The PDK used here is IHP SG13G2 with a modified .lib file: the timing, capacitance and power values were changed, while the .lef, .gds and wire RC files are unchanged. All results below are for the modified .lib, and differ from what the original PDK gives.

[src/rtl/pe_pkg.sv]
// Shared types and helpers for the PE output stage: FSM state encoding,
// accumulator clamp limits and sign extension.
package pe_pkg;

    typedef enum logic [1:0] {
        IDLE,
        ACC,
        HOLD
    } state_t;

    // Limits are returned as 64-bit patterns; callers keep the low `width` bits.
    function automatic logic [63:0] acc_max(input int width);
        return (64'd1 << (width - 1)) - 64'd1;
    endfunction

    function automatic logic [63:0] acc_min(input int width);
        return 64'd1 << (width - 1);
    endfunction

    // Sign-extends the low `width` bits of `value` to the full 64 bits.
    function automatic logic [63:0] sext(input logic [63:0] value, input int width);
        return 64'($signed(value << (64 - width)) >>> (64 - width));
    endfunction

endpackage

[src/rtl/csla.sv]
// Carry-select adder: a ripple-carry low block followed by PRE_UNIT_NUM blocks
// that precompute both carry-in cases and select on the incoming carry.
module csla #(
    parameter int WIDTH        = 32,
    parameter int RCA_WIDTH    = 8,
    parameter int PRE_WIDTH    = 6,
    parameter int PRE_UNIT_NUM = 4
) (
    input  logic [WIDTH-1:0] a,
    input  logic [WIDTH-1:0] b,
    output logic [WIDTH:0]   sum
);

    logic [PRE_UNIT_NUM:0] carry;

    assign {carry[0], sum[RCA_WIDTH-1:0]} =
        {1'b0, a[RCA_WIDTH-1:0]} + {1'b0, b[RCA_WIDTH-1:0]};

    for (genvar u = 0; u < PRE_UNIT_NUM; u++) begin : g_unit
        localparam int LO = RCA_WIDTH + u * PRE_WIDTH;
        logic [PRE_WIDTH:0] sum_c0;
        logic [PRE_WIDTH:0] sum_c1;

        assign sum_c0 = {1'b0, a[LO +: PRE_WIDTH]} + {1'b0, b[LO +: PRE_WIDTH]};
        assign sum_c1 = {1'b0, a[LO +: PRE_WIDTH]} + {1'b0, b[LO +: PRE_WIDTH]}
                      + {{PRE_WIDTH{1'b0}}, 1'b1};

        assign sum[LO +: PRE_WIDTH] = carry[u] ? sum_c1[PRE_WIDTH-1:0] : sum_c0[PRE_WIDTH-1:0];
        assign carry[u+1]           = carry[u] ? sum_c1[PRE_WIDTH]     : sum_c0[PRE_WIDTH];
    end

    assign sum[WIDTH] = carry[PRE_UNIT_NUM];

endmodule

[src/rtl/pe_acc_drain.sv]
// Tile accumulator at the adder-tree output: saturating signed accumulation of
// partial sums, then a held result on a valid/ready bus to the collector.
module pe_acc_drain
    import pe_pkg::*;
#(
    parameter int IN_WIDTH  = 29,
    parameter int ACC_WIDTH = 32,
    parameter int CNT_WIDTH = 8
) (
    input  logic                 clk,
    input  logic                 rst,
    input  logic                 in_valid,
    output logic                 in_ready,
    input  logic [IN_WIDTH-1:0]  in_data,
    input  logic                 in_last,
    output logic                 out_valid,
    input  logic                 out_ready,
    output logic [ACC_WIDTH-1:0] out_data,
    output logic                 out_sat,
    output logic [CNT_WIDTH-1:0] out_count
);

    localparam logic [63:0]          MAX_WIDE = acc_max(ACC_WIDTH);
    localparam logic [63:0]          MIN_WIDE = acc_min(ACC_WIDTH);
    localparam logic [ACC_WIDTH-1:0] ACC_MAX  = MAX_WIDE[ACC_WIDTH-1:0];
    localparam logic [ACC_WIDTH-1:0] ACC_MIN  = MIN_WIDE[ACC_WIDTH-1:0];
    localparam logic [CNT_WIDTH-1:0] CNT_MAX  = '1;
    localparam logic [CNT_WIDTH-1:0] CNT_ONE  = {{(CNT_WIDTH-1){1'b0}}, 1'b1};
    localparam int                   MSB      = ACC_WIDTH - 1;

    state_t               state;
    logic [ACC_WIDTH-1:0] acc;
    logic [CNT_WIDTH-1:0] cnt;
    logic                 sat;

    logic [63:0]          in_sext_wide;
    logic [ACC_WIDTH-1:0] in_ext;
    logic [ACC_WIDTH:0]   sum_full;
    logic [ACC_WIDTH-1:0] sum_raw;
    logic [ACC_WIDTH-1:0] sum_sat;
    logic                 overflow;
    logic                 accept;
    logic                 unused_bits;

    assign in_sext_wide = sext(64'(in_data), IN_WIDTH);
    assign in_ext       = in_sext_wide[ACC_WIDTH-1:0];

    csla #(
        .WIDTH        (ACC_WIDTH),
        .RCA_WIDTH    (8),
        .PRE_WIDTH    (6),
        .PRE_UNIT_NUM (4)
    ) u_csla (
        .a   (acc),
        .b   (in_ext),
        .sum (sum_full)
    );

    // The adder carry-out says nothing about signed overflow, so it is dropped.
    assign sum_raw     = sum_full[ACC_WIDTH-1:0];
    assign unused_bits = ^{in_sext_wide[63:ACC_WIDTH], sum_full[ACC_WIDTH]};

    assign overflow = (acc[MSB] == in_ext[MSB]) && (sum_raw[MSB] != acc[MSB]);
    assign sum_sat  = overflow ? (acc[MSB] ? ACC_MIN : ACC_MAX) : sum_raw;

    // A draining result frees the stage in the same cycle, so a new tile can start.
    assign in_ready = (state != HOLD) || out_ready;
    assign accept   = in_valid && in_ready;

    assign out_valid = (state == HOLD);
    assign out_data  = acc;
    assign out_sat   = sat;
    assign out_count = cnt;

    // NOTE: the accumulator is a plain register, so clearing it on reset is cheap
    // and keeps out_data at zero after reset; all state uses non-blocking updates.
    always_ff @(posedge clk or posedge rst) begin
        if (rst) begin
            state <= IDLE;
            acc   <= '0;
            cnt   <= '0;
            sat   <= 1'b0;
        end else if (accept) begin
            if (state == ACC) begin
                acc <= sum_sat;
                cnt <= (cnt == CNT_MAX) ? cnt : cnt + CNT_ONE;
                sat <= sat | overflow;
            end else begin
                acc <= in_ext;
                cnt <= CNT_ONE;
                sat <= 1'b0;
            end
            state <= in_last ? HOLD : ACC;
        end else if (state == HOLD && out_ready) begin
            state <= IDLE;
        end
    end

endmodule

[config.mk]
export PLATFORM = ihp-sg13g2
export DESIGN_NAME = pe_acc_drain
export DESIGN_NICKNAME = d
export VERILOG_FILES = /design/src/rtl/pe_pkg.sv /design/src/rtl/csla.sv /design/src/rtl/pe_acc_drain.sv
export SDC_FILE = /design/constraint.sdc
export NUM_CORES = 1
export LEC_CHECK = 0
export BUFFER_PORTS_ARGS = -buffer_cell sg13g2_buf_2
export CELL_PAD_IN_SITES_DETAIL_PLACEMENT = 2
export CELL_PAD_IN_SITES_GLOBAL_PLACEMENT = 2
export CORE_MARGIN = 17
export CORE_UTILIZATION = 36
export DETAILED_ROUTE_END_ITERATION = 8
export LIB_FILES = /design/modified/sg13g2_stdcell_typ_1p20V_25C.lib
export PLACE_DENSITY = 0.8
export SETUP_SLACK_MARGIN = 0.05
export SKIP_LAST_GASP = 1
export SLEW_MARGIN = 20
export SYNTH_ARGS = -nofsm -noshare
export SYNTH_HDL_FRONTEND = slang
export SYNTH_SLANG_ARGS = --single-unit
export TNS_END_PERCENT = 10
[constraint.sdc]
create_clock -name clk -period 2.85 [get_ports clk]
set_input_delay 0.1425 -clock clk [delete_from_list [all_inputs] [get_ports clk]]
set_output_delay 0.1425 -clock clk [all_outputs]
set_load 0.1 [all_outputs]
[ihp-sg13g2_excerpts/config.mk]
# From ihp-sg13g2/config.mk (excerpt)
# The design's config.mk overrides what is set with ?=.
export DONT_USE_CELLS += \
sg13g2_lgcp_1 \
sg13g2_sighold \
sg13g2_slgcp_1 \
sg13g2_dfrbp_2
export CORE_MARGIN ?= 17.5
export PLACE_DENSITY ?= 0.65
export MIN_ROUTING_LAYER    ?= Metal2
export MAX_ROUTING_LAYER    ?= Metal5
[ihp-sg13g2_excerpts/tech.lef]
# From ihp-sg13g2/lef/sg13g2_tech.lef (excerpt)
LAYER Metal2
  TYPE ROUTING ;
  DIRECTION VERTICAL ;
  PITCH 0.48 ;
  WIDTH 0.20 ;
END Metal2
LAYER Metal3
  TYPE ROUTING ;
  DIRECTION HORIZONTAL ;
  PITCH 0.42 ;
  WIDTH 0.20 ;
END Metal3
LAYER Metal4
  TYPE ROUTING ;
  DIRECTION VERTICAL ;
  PITCH 0.48 ;
  WIDTH 0.20 ;
END Metal4
LAYER Metal5
  TYPE ROUTING ;
  DIRECTION HORIZONTAL ;
  PITCH 0.42 ;
  WIDTH 0.20 ;
END Metal5
# From ihp-sg13g2/lef/sg13g2_stdcell.lef (excerpt)
SITE CoreSite
  CLASS CORE ;
  SIZE 0.48 BY 3.78 ;
END CoreSite
[ihp-sg13g2_excerpts/setRC.tcl]
# From ihp-sg13g2/setRC.tcl (excerpt)
# kohm/um and pF/um, for estimates until the routed wires are extracted.
set_layer_rc -layer Metal2 -resistance 2.53519E-03 -capacitance 1.69121E-04
set_layer_rc -layer Metal3 -resistance 1.54329E-03 -capacitance 1.82832E-04
set_layer_rc -layer Metal4 -resistance 6.31424E-04 -capacitance 1.66454E-04
set_layer_rc -layer Metal5 -resistance 6.84051E-04 -capacitance 8.57431E-05
set_wire_rc -signal -resistance 2.07259E-03 -capacitance 1.73072E-04
set_wire_rc -clock -resistance 2.48603E-03 -capacitance 1.44812E-04
[ihp-sg13g2_excerpts/modified/cells.lib]
/* Modified .lib (not the original IHP SG13G2 values) */
/* Excerpt of the modified library that the flow read. Cells: for some kinds of gate, the type with
   the most total area after synthesis of the first run. Some cells of the worst setup path after
   synthesis of the first run are included. Some of that path's arcs have their delay table, with
   only the index points near the path's slews and loads. Of an arc's conditions, only those that
   set its delay on the path are kept. The other tables are samples, cut to their first index
   points. Other cells, attributes and tables are omitted. */
/* /design/modified/sg13g2_stdcell_typ_1p20V_25C.lib (modified) */
library (sg13g2_stdcell_typ_1p20V_25C) {
  delay_model : table_lookup;
  capacitive_load_unit (1,pf);
  leakage_power_unit : "1pW";
  time_unit : "1ns";
  voltage_unit : "1V";
  nom_voltage : 1.2;
  power_lut_template (POWER_7x7ds1) {
    variable_1 : input_transition_time;
    variable_2 : total_output_net_capacitance;
  }
  lu_table_template (TIMING_DELAY_7x7ds1) {
    variable_1 : input_net_transition;
    variable_2 : total_output_net_capacitance;
  }
  power_lut_template (passive_POWER_7x1ds1) {
    variable_1 : input_transition_time;
  }
  cell (sg13g2_a21oi_1) {
    area : 9.072;
    cell_leakage_power : 115.622;
    pin (Y) {
      direction : "output";
      function : "!((A1*A2)+B1)";
    }
    pin (A1) {
      direction : "input";
      capacitance : 0.00253169;
    }
    pin (A2) {
      direction : "input";
      capacitance : 0.00256157;
    }
    pin (B1) {
      direction : "input";
      capacitance : 0.00241776;
    }
  }
  cell (sg13g2_a22oi_1) {
    area : 10.8486;
    pin (Y) {
      direction : "output";
      function : "!((A1*A2)+(B1*B2))";
      timing () {
        related_pin : "B1";
        timing_sense : negative_unate;
        timing_type : combinational;
        when : "(A1 * !A2)";
        cell_fall (TIMING_DELAY_7x7ds1) {
          index_1 ("0.0186, 0.0966, 0.174");
          index_2 ("0.001, 0.0234");
          values ( \
            "0.0416469, 0.140474", \
            "0.0689783, 0.179962", \
            "0.0855946, 0.213437" \
          );
        }
      }
    }
    pin (A1) {
      direction : "input";
      capacitance : 0.00260703;
    }
    pin (A2) {
      direction : "input";
      capacitance : 0.00260038;
    }
    pin (B1) {
      direction : "input";
      capacitance : 0.00255181;
    }
    pin (B2) {
      direction : "input";
      capacitance : 0.00253293;
    }
  }
  cell (sg13g2_and2_1) {
    area : 9.072;
    cell_leakage_power : 127.977;
    pin (X) {
      direction : "output";
      function : "(A*B)";
    }
    pin (A) {
      direction : "input";
      capacitance : 0.00274596;
    }
    pin (B) {
      direction : "input";
      capacitance : 0.00273901;
    }
  }
  cell (sg13g2_and4_2) {
    area : 16.3296;
    pin (X) {
      direction : "output";
      function : "(A*B*C*D)";
      timing () {
        related_pin : "B";
        timing_sense : positive_unate;
        timing_type : combinational;
        cell_fall (TIMING_DELAY_7x7ds1) {
          index_1 ("0.0186, 0.0966, 0.174");
          index_2 ("0.001, 0.0468, 0.078");
          values ( \
            "0.120173, 0.218408, 0.271102", \
            "0.180137, 0.279553, 0.332414", \
            "0.223144, 0.325708, 0.378904" \
          );
        }
      }
    }
    pin (A) {
      direction : "input";
      capacitance : 0.00256356;
    }
    pin (B) {
      direction : "input";
      capacitance : 0.00269199;
    }
    pin (C) {
      direction : "input";
      capacitance : 0.00268962;
    }
    pin (D) {
      direction : "input";
      capacitance : 0.00269687;
    }
  }
  cell (sg13g2_buf_1) {
    area : 7.2576;
    cell_leakage_power : 104.801;
    pin (X) {
      direction : "output";
      function : "A";
    }
    pin (A) {
      direction : "input";
      capacitance : 0.00228602;
    }
  }
  cell (sg13g2_buf_4) {
    area : 14.5152;
    pin (X) {
      direction : "output";
      function : "A";
      timing () {
        related_pin : "A";
        timing_sense : positive_unate;
        timing_type : combinational;
        cell_fall (TIMING_DELAY_7x7ds1) {
          index_1 ("0.0186, 0.0966, 0.174");
          index_2 ("0.001, 0.0936");
          values ( \
            "0.0774313, 0.157041", \
            "0.123808, 0.204668", \
            "0.154411, 0.237858" \
          );
        }
      }
    }
    pin (A) {
      direction : "input";
      capacitance : 0.00373917;
    }
  }
  cell (sg13g2_dfrbpq_1) {
    area : 48.9888;
    cell_leakage_power : 280.784;
    pin (Q) {
      direction : "output";
      function : "IQ";
      timing () {
        related_pin : "CLK";
        timing_sense : non_unate;
        timing_type : rising_edge;
        cell_rise (TIMING_DELAY_7x7ds1) {
          index_1 ("0.0186, 0.0966, 0.174");
          index_2 ("0.039, 0.0648, 0.108");
          values ( \
            "0.278116, 0.353579, 0.479098", \
            "0.318291, 0.393378, 0.51898", \
            "0.345105, 0.420181, 0.545744" \
          );
        }
      }
    }
    pin (CLK) {
      direction : "input";
      capacitance : 0.00304665;
      internal_power () {
        rise_power (passive_POWER_7x1ds1) {
          index_1 ("0.0186, 0.0966, 0.174");
          values ( \
            "0.0176749, 0.0170568, 0.017099" \
          );
        }
      }
    }
    pin (D) {
      direction : "input";
      capacitance : 0.00156158;
    }
    pin (RESET_B) {
      direction : "input";
      capacitance : 0.00559533;
    }
    ff (IQ,IQN) {
      clear : "RESET_B'";
      clocked_on : "CLK";
      next_state : "D";
    }
  }
  cell (sg13g2_inv_1) {
    area : 5.4432;
    cell_leakage_power : 56.0728;
    pin (Y) {
      direction : "output";
      function : "!(A)";
      timing () {
        related_pin : "A";
        timing_sense : negative_unate;
        timing_type : combinational;
        cell_rise (TIMING_DELAY_7x7ds1) {
          index_1 ("0.0186, 0.0966, 0.174");
          index_2 ("0.001, 0.0234");
          values ( \
            "0.0230325, 0.0950845", \
            "0.0446134, 0.142664", \
            "0.0553944, 0.180354" \
          );
        }
      }
    }
    pin (A) {
      direction : "input";
      capacitance : 0.00326889;
    }
  }
  cell (sg13g2_mux2_1) {
    area : 18.144;
    cell_leakage_power : 256.193;
    pin (X) {
      direction : "output";
      function : "(!S*A0)+(S*A1)";
      timing () {
        related_pin : "A0";
        timing_sense : positive_unate;
        timing_type : combinational;
        cell_rise (TIMING_DELAY_7x7ds1) {
          index_1 ("0.0186, 0.0966");
          index_2 ("0.001, 0.0234, 0.039");
          values ( \
            "0.068431, 0.1296, 0.168049", \
            "0.0991918, 0.160649, 0.199182" \
          );
        }
      }
    }
    pin (A0) {
      direction : "input";
      capacitance : 0.00233566;
    }
    pin (A1) {
      direction : "input";
      capacitance : 0.00242307;
    }
    pin (S) {
      direction : "input";
      capacitance : 0.00424226;
    }
  }
  cell (sg13g2_nand2_1) {
    area : 7.2576;
    cell_leakage_power : 81.2456;
    pin (Y) {
      direction : "output";
      function : "!(A*B)";
    }
    pin (A) {
      direction : "input";
      capacitance : 0.0032611;
    }
    pin (B) {
      direction : "input";
      capacitance : 0.00336528;
    }
  }
  cell (sg13g2_nand4_1) {
    area : 10.8864;
    pin (Y) {
      direction : "output";
      function : "!(A*B*C*D)";
      timing () {
        related_pin : "A";
        timing_sense : negative_unate;
        timing_type : combinational;
        cell_fall (TIMING_DELAY_7x7ds1) {
          index_1 ("0.0186, 0.0966");
          index_2 ("0.001, 0.0234");
          values ( \
            "0.0702849, 0.290538", \
            "0.102439, 0.331486" \
          );
        }
      }
    }
    pin (A) {
      direction : "input";
      capacitance : 0.00324426;
    }
    pin (B) {
      direction : "input";
      capacitance : 0.00340168;
    }
    pin (C) {
      direction : "input";
      capacitance : 0.00342285;
    }
    pin (D) {
      direction : "input";
      capacitance : 0.00338925;
    }
  }
  cell (sg13g2_nor2_1) {
    area : 7.2576;
    cell_leakage_power : 59.7049;
    pin (Y) {
      direction : "output";
      function : "!(A+B)";
    }
    pin (A) {
      direction : "input";
      capacitance : 0.0031319;
    }
    pin (B) {
      direction : "input";
      capacitance : 0.00300663;
    }
  }
  cell (sg13g2_nor3_2) {
    area : 16.3296;
    pin (Y) {
      direction : "output";
      function : "!(A+B+C)";
      timing () {
        related_pin : "A";
        timing_sense : negative_unate;
        timing_type : combinational;
        cell_rise (TIMING_DELAY_7x7ds1) {
          index_1 ("0.0186, 0.0966");
          index_2 ("0.001, 0.0468");
          values ( \
            "0.0733114, 0.288239", \
            "0.0996349, 0.316965" \
          );
        }
      }
    }
    pin (A) {
      direction : "input";
      capacitance : 0.00593248;
    }
    pin (B) {
      direction : "input";
      capacitance : 0.00592435;
    }
    pin (C) {
      direction : "input";
      capacitance : 0.00573901;
    }
  }
  cell (sg13g2_o21ai_1) {
    area : 9.072;
    cell_leakage_power : 101.312;
    pin (Y) {
      direction : "output";
      function : "!((A1+A2)*B1)";
      timing () {
        related_pin : "A1";
        timing_sense : negative_unate;
        timing_type : combinational;
        cell_rise (TIMING_DELAY_7x7ds1) {
          index_1 ("0.0186, 0.0966");
          index_2 ("0.001, 0.0234, 0.039");
          values ( \
            "0.070852, 0.237045, 0.350843", \
            "0.101069, 0.271394, 0.385492" \
          );
        }
      }
      internal_power () {
        related_pin : "B1";
        rise_power (POWER_7x7ds1) {
          index_1 ("0.0186, 0.0966");
          index_2 ("0.001, 0.0234");
          values ( \
            "0.00291718, 0.00380181", \
            "0.002653, 0.00339524" \
          );
        }
      }
    }
    pin (A1) {
      direction : "input";
      capacitance : 0.00337155;
    }
    pin (A2) {
      direction : "input";
      capacitance : 0.0033406;
    }
    pin (B1) {
      direction : "input";
      capacitance : 0.00320963;
    }
  }
  cell (sg13g2_or2_1) {
    area : 9.072;
    pin (X) {
      direction : "output";
      function : "(A+B)";
      timing () {
        related_pin : "A";
        timing_sense : positive_unate;
        timing_type : combinational;
        cell_rise (TIMING_DELAY_7x7ds1) {
          index_1 ("0.0186, 0.0966");
          index_2 ("0.001, 0.0234");
          values ( \
            "0.081168, 0.176171", \
            "0.134684, 0.23044" \
          );
        }
      }
    }
    pin (A) {
      direction : "input";
      capacitance : 0.00264156;
    }
    pin (B) {
      direction : "input";
      capacitance : 0.00245792;
    }
  }
  cell (sg13g2_or3_1) {
    area : 12.7008;
    cell_leakage_power : 89.0038;
    pin (X) {
      direction : "output";
      function : "(A+B+C)";
    }
    pin (A) {
      direction : "input";
      capacitance : 0.00277583;
    }
    pin (B) {
      direction : "input";
      capacitance : 0.00270456;
    }
    pin (C) {
      direction : "input";
      capacitance : 0.0025713;
    }
  }
  cell (sg13g2_xnor2_1) {
    area : 14.5152;
    cell_leakage_power : 91.5405;
    pin (Y) {
      direction : "output";
      function : "!(A^B)";
      timing () {
        related_pin : "A";
        timing_sense : non_unate;
        timing_type : combinational;
        cell_rise (TIMING_DELAY_7x7ds1) {
          index_1 ("0.0186, 0.0966, 0.174");
          index_2 ("0.001, 0.0234, 0.039");
          values ( \
            "0.0549401, 0.188279, 0.27911", \
            "0.0827572, 0.220769, 0.311968", \
            "0.100038, 0.248831, 0.340817" \
          );
        }
      }
      internal_power () {
        related_pin : "B";
        rise_power (POWER_7x7ds1) {
          index_1 ("0.0186, 0.0966, 0.174");
          index_2 ("0.001, 0.0234, 0.039");
          values ( \
            "0.0122502, 0.0121993, 0.0119213", \
            "0.0117309, 0.0119737, 0.0119147", \
            "0.0117395, 0.0119952, 0.0119105" \
          );
        }
      }
    }
    pin (A) {
      direction : "input";
      capacitance : 0.00511583;
    }
    pin (B) {
      direction : "input";
      capacitance : 0.00463036;
    }
  }
}
(results with the modified .lib)
; ---- Word level (Yosys, flattened, before mapping)
; Cells that the tools add are included.
[word_totals]
in_bits = 34
ff_bits = 43
wordCells = 44
[op_classes]
addsub = 10
bitwise_logic = 1
n_mux = 16
n_eq_ne = 7
n_reduce_logical = 6
[ops]
columns = cell, count
row1 = $mux W32, 3
row2 = $mux W6, 4
row3 = $add A6 B6 Y7, 3
row4 = $add A7 B1 Y7 const B, 3
row5 = $mux W8, 2
row6 = $add A8 B8 Y9, 1
row7 = $add A8 B1 Y8 const B, 1
row8 = $eq A8 B8 Y1 const B, 1
row9 = $add A6 B1 Y6 const B, 1
row10 = $add A6 B6 Y6, 1
row11 = $mux W2, 3
row12 = $mux W1, 4
row13 = $ne A2 B2 Y1 const B, 2
row14 = $logic_and A1 B1 Y1, 3
row15 = $eq A2 B1 Y1 const B, 1
row16 = $eq A2 B2 Y1 const B, 1
row17 = $reduce_and A2 Y1, 1
row18 = $reduce_bool A2 Y1, 1
row19 = $eq A1 B1 Y1, 1
row20 = $logic_or A1 B1 Y1, 1
row21 = $ne A1 B1 Y1, 1
row22 = $or A1 B1 Y1, 1

; ---- Depth between registers and ports, before layout
; Gate-level depths: netlist of the first run.
[logic_depth]
ltp_word = 10
mapped_depth = 16
mapped_depth_nobuf = 11

; ---- Modules after synthesis
; Synthesis of the first run repeated with hierarchy kept, for this count alone.
[unflattened]
cells_unflattened = 579
area_unflattened_um2 = 7540.1
[modules_own_cells]
columns = module, seq_area_each_um2, cells_each, area_each_um2, n_inst
row1 = pe_acc_drain, 2106.5, 291, 4539.5, 1
row2 = csla, 0.0, 288, 3000.6, 1

; ---- Least setup slack after synthesis of the first run
; OpenSTA, ideal clock, no wires.
[synth_path]
path_kind = reg-to-reg
from = reg acc[2], in the netlist out_data[2]
to = reg acc[17], in the netlist out_data[17]
setup_slack_ns = -0.101
arrival_ns = 2.812
period_less_slack_ns = 2.951
path_stages_with_launch = 17
setup_time_ns = 0.139
path_cell_list = dfrbpq_1 buf_2 or2_1 and2_1 a21oi_1 o21ai_1 a22oi_1 buf_2 o21ai_1 buf_2 nand4_1 buf_4 and4_2 nor3_2 buf_8 nand4_1 a22oi_1
[synth_between]
elab_chain_len = 9
word_cells_on_any_way = 10
[synth_rtl]
columns = item, line_no
row1 = "start, declared", pe_acc_drain.sv:32  ; logic [ACC_WIDTH-1:0] acc;
row2 = "start signal, assigned", pe_acc_drain.sv:85  ; acc <= sum_sat;
row3 = "start signal, assigned", pe_acc_drain.sv:89  ; acc <= in_ext;
row4 = $add A8 B8 Y9 *, csla.sv:17  ; {1'b0, a[RCA_WIDTH-1:0]} + {1'b0, b[RCA_WIDTH-1:0]};
row5 = $mux W1 *, csla.sv:29  ; assign carry[u+1] = carry[u] ? sum_c1[PRE_WIDTH] : sum_c0[PRE_WIDTH];
row6 = $mux W1 (2 in series), csla.sv:29
row7 = $mux W6, csla.sv:28  ; assign sum[LO +: PRE_WIDTH] = carry[u] ? sum_c1[PRE_WIDTH-1:0] : sum_c0[PRE_WIDTH-1:0];
row8 = $ne A1 B1 Y1, pe_acc_drain.sv:63  ; assign overflow = (acc[MSB] == in_ext[MSB]) && (sum_raw[MSB] != acc[MSB]);
row9 = $logic_and A1 B1 Y1, pe_acc_drain.sv:63
row10 = $mux W32 *, pe_acc_drain.sv:64  ; assign sum_sat = overflow ? (acc[MSB] ? ACC_MIN : ACC_MAX) : sum_raw;
row11 = $mux W32 *, pe_acc_drain.sv:84  ; if (state == ACC) begin
; Every way passes the cells marked *; elsewhere a longest branch is shown, timed or not.
; A chain may end at the register's enable or synchronous reset.

; ---- Worst setup path after layout of the first run
[layout_path]
from = reg acc[8], in the netlist out_data[8]
to = reg acc[16], in the netlist out_data[16]
[layout_between]
elab_chain_len = 10
word_cells_on_any_way = 11
[layout_rtl]
columns = item, line_no
row1 = $add A6 B6 Y7 *, "csla.sv:24, csla.sv:25"
row2 = $add A7 B1 Y7, csla.sv:26  ; + {{PRE_WIDTH{1'b0}}, 1'b1};
row3 = $mux W1 *, csla.sv:29
row4 = $mux W1 (2 in series), csla.sv:29
row5 = $mux W6, csla.sv:28
row6 = $ne A1 B1 Y1, pe_acc_drain.sv:63
row7 = $logic_and A1 B1 Y1, pe_acc_drain.sv:63
row8 = $mux W32 *, pe_acc_drain.sv:64
row9 = $mux W32 *, pe_acc_drain.sv:84
; Marks and branches as above.

; ---- Cells and area after synthesis of the first run, for the excerpt's cell types
[synth_cells_by_type]
columns = lib_cell, count, total_area_um2
row1 = dfrbpq_1, 43, 2106.5
row2 = xnor2_1, 41, 595.1
row3 = o21ai_1, 65, 589.7
row4 = nand2_1, 62, 450.0
row5 = nor2_1, 59, 428.2
row6 = a21oi_1, 37, 335.7
row7 = a22oi_1, 26, 282.1
row8 = buf_1, 31, 225.0
row9 = inv_1, 29, 157.9
row10 = and2_1, 12, 108.9
row11 = nand4_1, 10, 108.9
row12 = mux2_1, 5, 90.7
row13 = or3_1, 6, 76.2
row14 = or2_1, 6, 54.4
row15 = and4_2, 1, 16.3
row16 = nor3_2, 1, 16.3
row17 = buf_4, 1, 14.5
row18 = other types (16), 147, 1692.8
row19 = all cells, 582, 7349.2

; ---- Cell delays on the worst setup path before layout of the first run
; OpenSTA, ideal clock, no wires.
[synth_path_start]
path_kind = reg-to-reg
launch_clock_arrival_ns = 0.0000
[synth_path_arcs]
columns = lib_cell, pins, edge_in_out, input_slew_ns, output_load_pF, cell_delay_ns
row1 = dfrbpq_1, CLK->Q, rise->rise, 0.0000, 0.1027, 0.4542
row2 = buf_2, A->X, rise->rise, 0.4420, 0.0201, 0.2526
row3 = or2_1, A->X, rise->rise, 0.0816, 0.0113, 0.1684
row4 = and2_1, B->X, rise->rise, 0.0824, 0.0026, 0.1497
row5 = a21oi_1, A2->Y, rise->fall, 0.0423, 0.0061, 0.0790
row6 = o21ai_1, A2->Y, fall->rise, 0.0847, 0.0082, 0.1443
row7 = a22oi_1, B1->Y, rise->fall, 0.1311, 0.0026, 0.0848
row8 = buf_2, A->X, fall->fall, 0.1201, 0.0268, 0.1740
row9 = o21ai_1, A1->Y, fall->rise, 0.0688, 0.0027, 0.1030
row10 = buf_2, A->X, rise->rise, 0.0871, 0.0195, 0.1458
row11 = nand4_1, C->Y, rise->fall, 0.0657, 0.0036, 0.1420
row12 = buf_4, A->X, fall->fall, 0.1076, 0.0231, 0.1475
row13 = and4_2, B->X, fall->fall, 0.0438, 0.0113, 0.1617
row14 = nor3_2, A->Y, fall->rise, 0.0561, 0.0311, 0.2278
row15 = buf_8, A->X, rise->rise, 0.2412, 0.0316, 0.1816
row16 = nand4_1, A->Y, rise->fall, 0.0485, 0.0026, 0.0982
row17 = a22oi_1, A2->Y, fall->rise, 0.0892, 0.0016, 0.0974
[synth_path_end]
arrival_ns = 2.8120
t_required_ns = 2.7108
setup_slack_ns = -0.1013

(results with the modified .lib)
==> metrics.csv, run 1 <==
stage,metric,value,unit
routing,Avg Vias per Cell,6.42,
pwr,leakage,389,nW
timing,Slew @ Worst Pin,422,ps
synthesis,cell with the most instances after synthesis,o21ai_1,
clock_network,Num CTS Buffers,9,
worst_hold_path,Hold/Removal Path Class,primary input to flop,
pwr,Peak VDD IR,8.74,mV
timing,Worst Slack Setup Final,-20.7,ps
worst_setup_path,critical path class,flop to flop,
place,Routability Congestion,0.478,
synthesis,number of synthesis warnings,1,
routing,first drt pass iteration count,4,
finish,Ant. Diodes,0,
die,Well Taps,0,
synthesis,sequential area share after synthesis,28.7,%
timing,RSZ-0062 raised after global routing,yes,
routing,Vias,4599,
grt,initial antenna violation count,0,
timing,fmax,348,MHz
pwr,PD cells,483,mW/mm2
synthesis,Yosys top cell area share,28.7,%
finish,share of cells above drive strength 1,16.1,%
clock_network,htree depth,3,
worst_setup_path,Crit. End Element,flop,
die,Placement Rows,37,
grt,first-pass GRT wire length,32500,um
worst_setup_path,Worst Path Required,2960,ps
worst_setup_path,Most common cell on crit path,a221oi_1,
run,MaxCap Viol Count,0,
timing,Layout Skew,3.46,ps
clock_network,clock tree from TritonCTS,done,
clock_network,worst-skew pair later-pin latency,230,ps
synthesis,top post-synthesis cells by count,"65 x o21ai_1, 62 x nand2_1, 59 x nor2_1, 43 x dfrbpq_1, 41 x xnor2_1",
synthesis,xor/xnor share of the synthesized area,12.4,%
timing,final max-slew violation count,0,
place,dpl ws,6.31,ps
synthesis,post-synth top area cell,dfrbpq_1,
worst_setup_path,arrival time at the worst endpoint,2980,ps
die,die area,0.0313,mm2
worst_setup_path,Crit path buffers/inverters,4,
timing,# setup viols final,1,
synthesis,compound-cell area share of the yosys netlist,22.4,%
routing,Routed Antenna Nets,0,
clock_network,clock-pin slew on the worst setup and hold paths,40,ps
timing,shortest period the worst path allows,2870,ps
synthesis,synthesized cell area,0.00735,mm2
synthesis,ys flop type,dfrbpq_1,
worst_setup_path,Critical Path Slowest Stage Cell,a221oi_1,
grt,vias in the first global route,4800,
synthesis,Mapped Nets,616,
status,failing checks,setup timing,
synthesis,largest family of logic cells by synthesized area,simple AND/OR/NAND/NOR gates,
finish,Post-Route Utilization,43.5,%
grt,largest net degree at the start of global routing,9,
status,run status,"complete, but fails checks",
synthesis,multiplexer share of the synthesized area,1.23,%
clock_network,Num Clock Sinks,43,
synthesis,Synth area leaders,"dfrbpq_1 29%, xnor2_1 8.1%, o21ai_1 8.0%",
worst_setup_path,worst path cell trace,"a22oi_1, o21ai_1, a221oi_1, buf_2, xnor2_1, a22oi_1, a221oi_1, nand4_1, buf_2, a21oi_2, buf_1, buf_1, nor2_1, a221oi_1, a21o_1",
synthesis,Seq cells post-synth,43,
routing,starting DRC count in detailed routing,184,
finish,Layout Nets,746,
worst_setup_path,critical path peak fanout,6,
die,DIE HEIGHT,177,um
worst_setup_path,CP startpoint kind,flop,
die,Die X,177,um
clock_network,Root Buffer,buf_8,
place,IO Port Bufs,76,
place,HPWL Detailed,16700,um
timing,final cycle utilization of the critical path,101,%
routing,# DRC,0,
finish,area added between synthesis and finish,17.9,%
routing,WL/cell,30.3,um
worst_setup_path,Top delay family on crit path,compound AO/OA/AOI/OAI gates,
grt,grt ovf,0,
die,I/O pins,77,
synthesis,Synth Area per Inst,12.6,um2
timing,Slew headroom,83.2,%
synthesis,Synth cell types,33,
die,Initial Util,36.9,%
grt,GRT Resource Usage Total,8.92,%
clock_network,clk buf depth,2,
die,CORE AREA,0.0199,mm2
worst_setup_path,crit-path max cell delay,290,ps
timing,Final Hold Fails,0,
routing,DRT Wirelength,21700,um
clock_network,# hold bufs at CTS,0,
synthesis,area share of and/or/nand/nor cells after synthesis,28.2,%
timing,pins over their fanout limit,0,
synthesis,synthesized instance count,582,
sequential cells by signal, indices dropped and copies added (netlist names):
register and count:
out_data 32, out_count 8, state 2, out_sat 1
what timing repair did:
item                       in CTS  in global routing
setup buffers                   2                 33
pin swaps                       1                 18
gates cloned                    0                  0
resized for setup               0                 16
setup endpoints to repair      22                 32
power breakdown:
group / switching (mW) / internal [mW] / total (mW)
logic: 1.24 / 0.753 / 2.00
registers: 0.157 / 1.62 / 1.78
clock network: 0.188 / 0.218 / 0.406
layer usage:
| layer | global-route usage [%] | wire length [um] | vias up |
|---|---|---|---|
| Metal1 | - | - | 2323 |
| Metal2 | 23.3 | 12400 | 2214 |
| Metal3 | 13.4 | 9010 | 62 |
| Metal4 | 0.115 | 334 | 0 |
| Metal5 | 0 | 0 | - |
cells in the final DEF, fill, tap and decap left out, drive strengths merged, types with 6 or more instances in the layout:
master / instances
nor2b: 10
a21o: 13
xor2: 22
dfrbpq: 43
nand4: 10
buf: 171
a22oi: 26
inv: 34
nor3: 25
a221oi: 18
or2: 6
nand3: 19
and2: 12
xnor2: 41
nand2: 62
nor4: 6
or3: 6
nor2: 60
o21ai: 65
nand2b: 12
a21oi: 38
through the flow:
| stage | total power [mW] | cell area [um2] | TNS [ps] | std cells | hold slack [ps] |
|---|---|---|---|---|---|
| after global placement | 3.65 | 8080 | 0 | 666 | 313 |
| after detailed placement | 3.71 | 8080 | 0 | 666 | 326 |
| after global routing | 4.38 | 8670 | -1690 | 716 | 81.0 |
| after floorplan | 3.30 | 7370 | 0 | 582 | 231 |
| final | 4.18 | 8670 | -20.7 | 716 | 89.2 |
| after CTS | 4.12 | 8350 | 0 | 683 | 77.8 |
cell families after synthesis:
family / count (synthesis)
simple gates: 240
flops: 43
mux: 5
compound gates: 160
buf+inv: 71
xor+xnor: 63
path summary, 6_finish.rpt:
check | start | endpoint | slack [ps] | cells past startpoint
setup / recovery | out_data[8] | out_data[16] | -20 | 15
hold / removal | in_last | state[0] | 90 | 2
setup reg to reg | out_data[8] | out_data[16] | -20 | 15
hold reg to reg | out_count[7] | out_count[7] | 340 | 2
max in group asynchronous | rst | out_data[2] | 1690 | 4
min in group asynchronous | rst | out_data[25] | 360 | 2
worst register-to-register path: stages, from the launching register on:
cell and delay [ps]:
dfrbpq_2 210, a22oi_1 170, o21ai_1 140, a221oi_1 180
buf_2 180, xnor2_1 120, a22oi_1 130, a221oi_1 290
nand4_1 230, buf_2 200, a21oi_2 150, buf_1 170
buf_1 140, nor2_1 120, a221oi_1 180, a21o_1 130
layout make-up:
type | instances | area [um2]
Fill cell | 1434 | 11300
Multi-Input combinational cell | 468 | 4760
Sequential cell | 43 | 2120
Timing Repair Buffer | 161 | 1380
Clock buffer | 10 | 220
Inverter | 29 | 158
Clock inverter | 5 | 27.2
Power figures use the tool's default switching activity.
==> inputs of run 2 (changes only) <==
PLACE_DENSITY = 0.79   (was 0.8)
SYNTH_HIERARCHICAL = 1   (was unset)
(results with the modified .lib)
==> run 2 against run 1 <==
The run now ends clean. Non-clock buffer count down 25. Core utilization up 0.053 points. Design area up 0.80%. Setup slack better by 130 ps. Clock power about the same. Count of clock-buffer cells in the layout up 1. Area after synthesis up 1.7%. Flip-flop and latch count unchanged. Critical path type unchanged. Critical endpoint is now out_data[24]. Largest cell class unchanged.
==> metrics.csv, run 2 <==
stage,metric,value,unit
synthesis,Synth Area per Inst,13.1,um2
status,run status,"complete, no violations",
place,Routability Congestion,0.501,
synthesis,Mapped Nets,606,
pwr,Final Power,3.72,mW
timing,Min Hold Slack,102,ps
clock_network,Num Clock Sinks,43,
finish,Ant. Diodes,0,
clock_network,Root Buffer,buf_8,
die,I/O pins,77,
clock_network,htree depth,3,
synthesis,synthesized instance count,572,
routing,DRT Wirelength,20400,um
routing,WL/cell,29.2,um
grt,grt ovf,0,
routing,# DRC,0,
grt,largest net degree at the start of global routing,9,
worst_setup_path,critical path peak fanout,8,
finish,"commonest non-fill, non-tap cell in the layout",buf_2,
place,placed insts,675,
timing,RSZ-0062 raised after global routing,yes,
finish,Layout Nets,727,
timing,Slew @ Worst Pin,357,ps
pwr,leakage,393,nW
finish,# fillers,1430,
timing,final cycle utilization of the critical path,96.1,%
routing,Avg Vias per Cell,6.48,
clock_network,clock-pin slew on the worst setup and hold paths,40,ps
finish,share of cells above drive strength 1,17.3,%
timing,pins over their fanout limit,0,
timing,Slew headroom,85.8,%
worst_hold_path,cell depth of the worst min-delay path,2,
die,Placement Rows,37,
worst_hold_path,Hold/Removal Path Class,primary input to flop,
clock_network,clock tree from TritonCTS,done,
die,CORE AREA,0.0201,mm2
grt,vias in the first global route,4742,
finish,area added between synthesis and finish,16.9,%
place,IO Port Bufs,76,
die,DIE HEIGHT,178,um
routing,first drt pass iteration count,4,
grt,initial antenna violation count,0,
place,HPWL Detailed,16200,um
clock_network,clk buf depth,2,
worst_setup_path,CP startpoint kind,flop,
grt,first-pass GRT wire length,32300,um
timing,Final Hold Fails,0,
finish,max reg flops,32,
worst_setup_path,Crit. End Element,flop,
timing,fmax,365,MHz
run,MaxCap Viol Count,0,
finish,post-route insts no fill,698,
die,die area,0.0317,mm2
clock_network,worst-skew pair later-pin latency,230,ps
clock_network,Num CTS Buffers,9,
routing,Routed Antenna Nets,0,
timing,Layout Skew,3.39,ps
timing,final max-slew violation count,0,
die,Die X,178,um
timing,# setup viols final,0,
synthesis,synthesized cell area,0.00747,mm2
synthesis,number of synthesis warnings,4,
timing,Fin Setup TNS,0,ps
pwr,PD cells,426,mW/mm2
routing,Vias,4524,
worst_setup_path,worst reg2reg path depth,16,
timing,shortest period the worst path allows,2740,ps
finish,Post-Route Utilization,43.5,%
finish,"commonest cells after routing, fill and taps aside","77 x buf_2, 74 x o21ai_1, 59 x inv_1, 54 x buf_1, 51 x a21oi_1",
worst_setup_path,critical path class,flop to flop,
die,Initial Util,37.2,%
grt,GRT Resource Usage Total,8.62,%
routing,starting DRC count in detailed routing,270,
worst_setup_path,arrival time at the worst endpoint,2850,ps
pwr,Peak VDD IR,11.3,mV
die,Well Taps,0,
worst_setup_path,Worst Path Required,2960,ps
## run 2: timing repair
item,in CTS,in global routing
hold buffers,0,0
setup endpoints to repair,29,31
hold endpoints to repair,0,0
gates resized for setup,10,10
setup buffers,0,7
pin swaps,0,11
## run 2: cell type report
type,count,area [um2],share of cell area (%)
multi-input cells,449,4840,55.4
inverters,54,294,3.36
repair buffers,136,1210,13.9
clock inverters,5,27.2,0.311
flip-flops and latches,43,2130,24.4
clock buffers,11,227,2.60
## run 2: power breakdown
group          switching (mW)  internal [mW]
Clock                   0.182          0.221
Sequential              0.121           1.54
Combinational           0.988          0.667
## run 2: worst paths after layout
| path | to | start | slack, ps |
|---|---|---|---|
| worst min-delay path | state[0] | in_last | 100 |
| min in group asynchronous | out_data[12] | rst | 380 |
| worst min register to register | out_sat | out_sat | 340 |
| worst max-delay path | out_data[24] | out_data[2] | 110 |
| max in group asynchronous | out_data[19] | rst | 1670 |
| worst max register to register | out_data[24] | out_data[2] | 110 |
## run 2: through the flow
step | area, um2 | worst slack, ps
CTS | 8610 | 63.2
detailed placement | 8320 | -101
finish | 8740 | 111
global placement | 8320 | 16.5
global route | 8740 | -135
floorplan | 7500 | 37.7
## run 2: layer usage
layer	part of all wire, %	global-route usage [%]	wire, um	up-vias
Metal1	-	-	-	2322
Metal4	1.9	0	378	2
Metal5	0.0049	0	1	-
Metal2	56	22.8	11500	2137
Metal3	42	12.8	8540	63
## run 2: worst max-delay path: stages (launching register included)
cell and delay [ps]:
dfrbpq_2 220, and2_2 200, or2_1 140, a221oi_1 100, a221oi_1 220, a21o_2 200
nand4_1 210, nand2_2 80, buf_1 130, a21oi_2 90, nor3_1 160, nor4_2 100
nand2b_1 210, buf_2 220, a21oi_1 100, a221oi_1 100, a21o_1 140
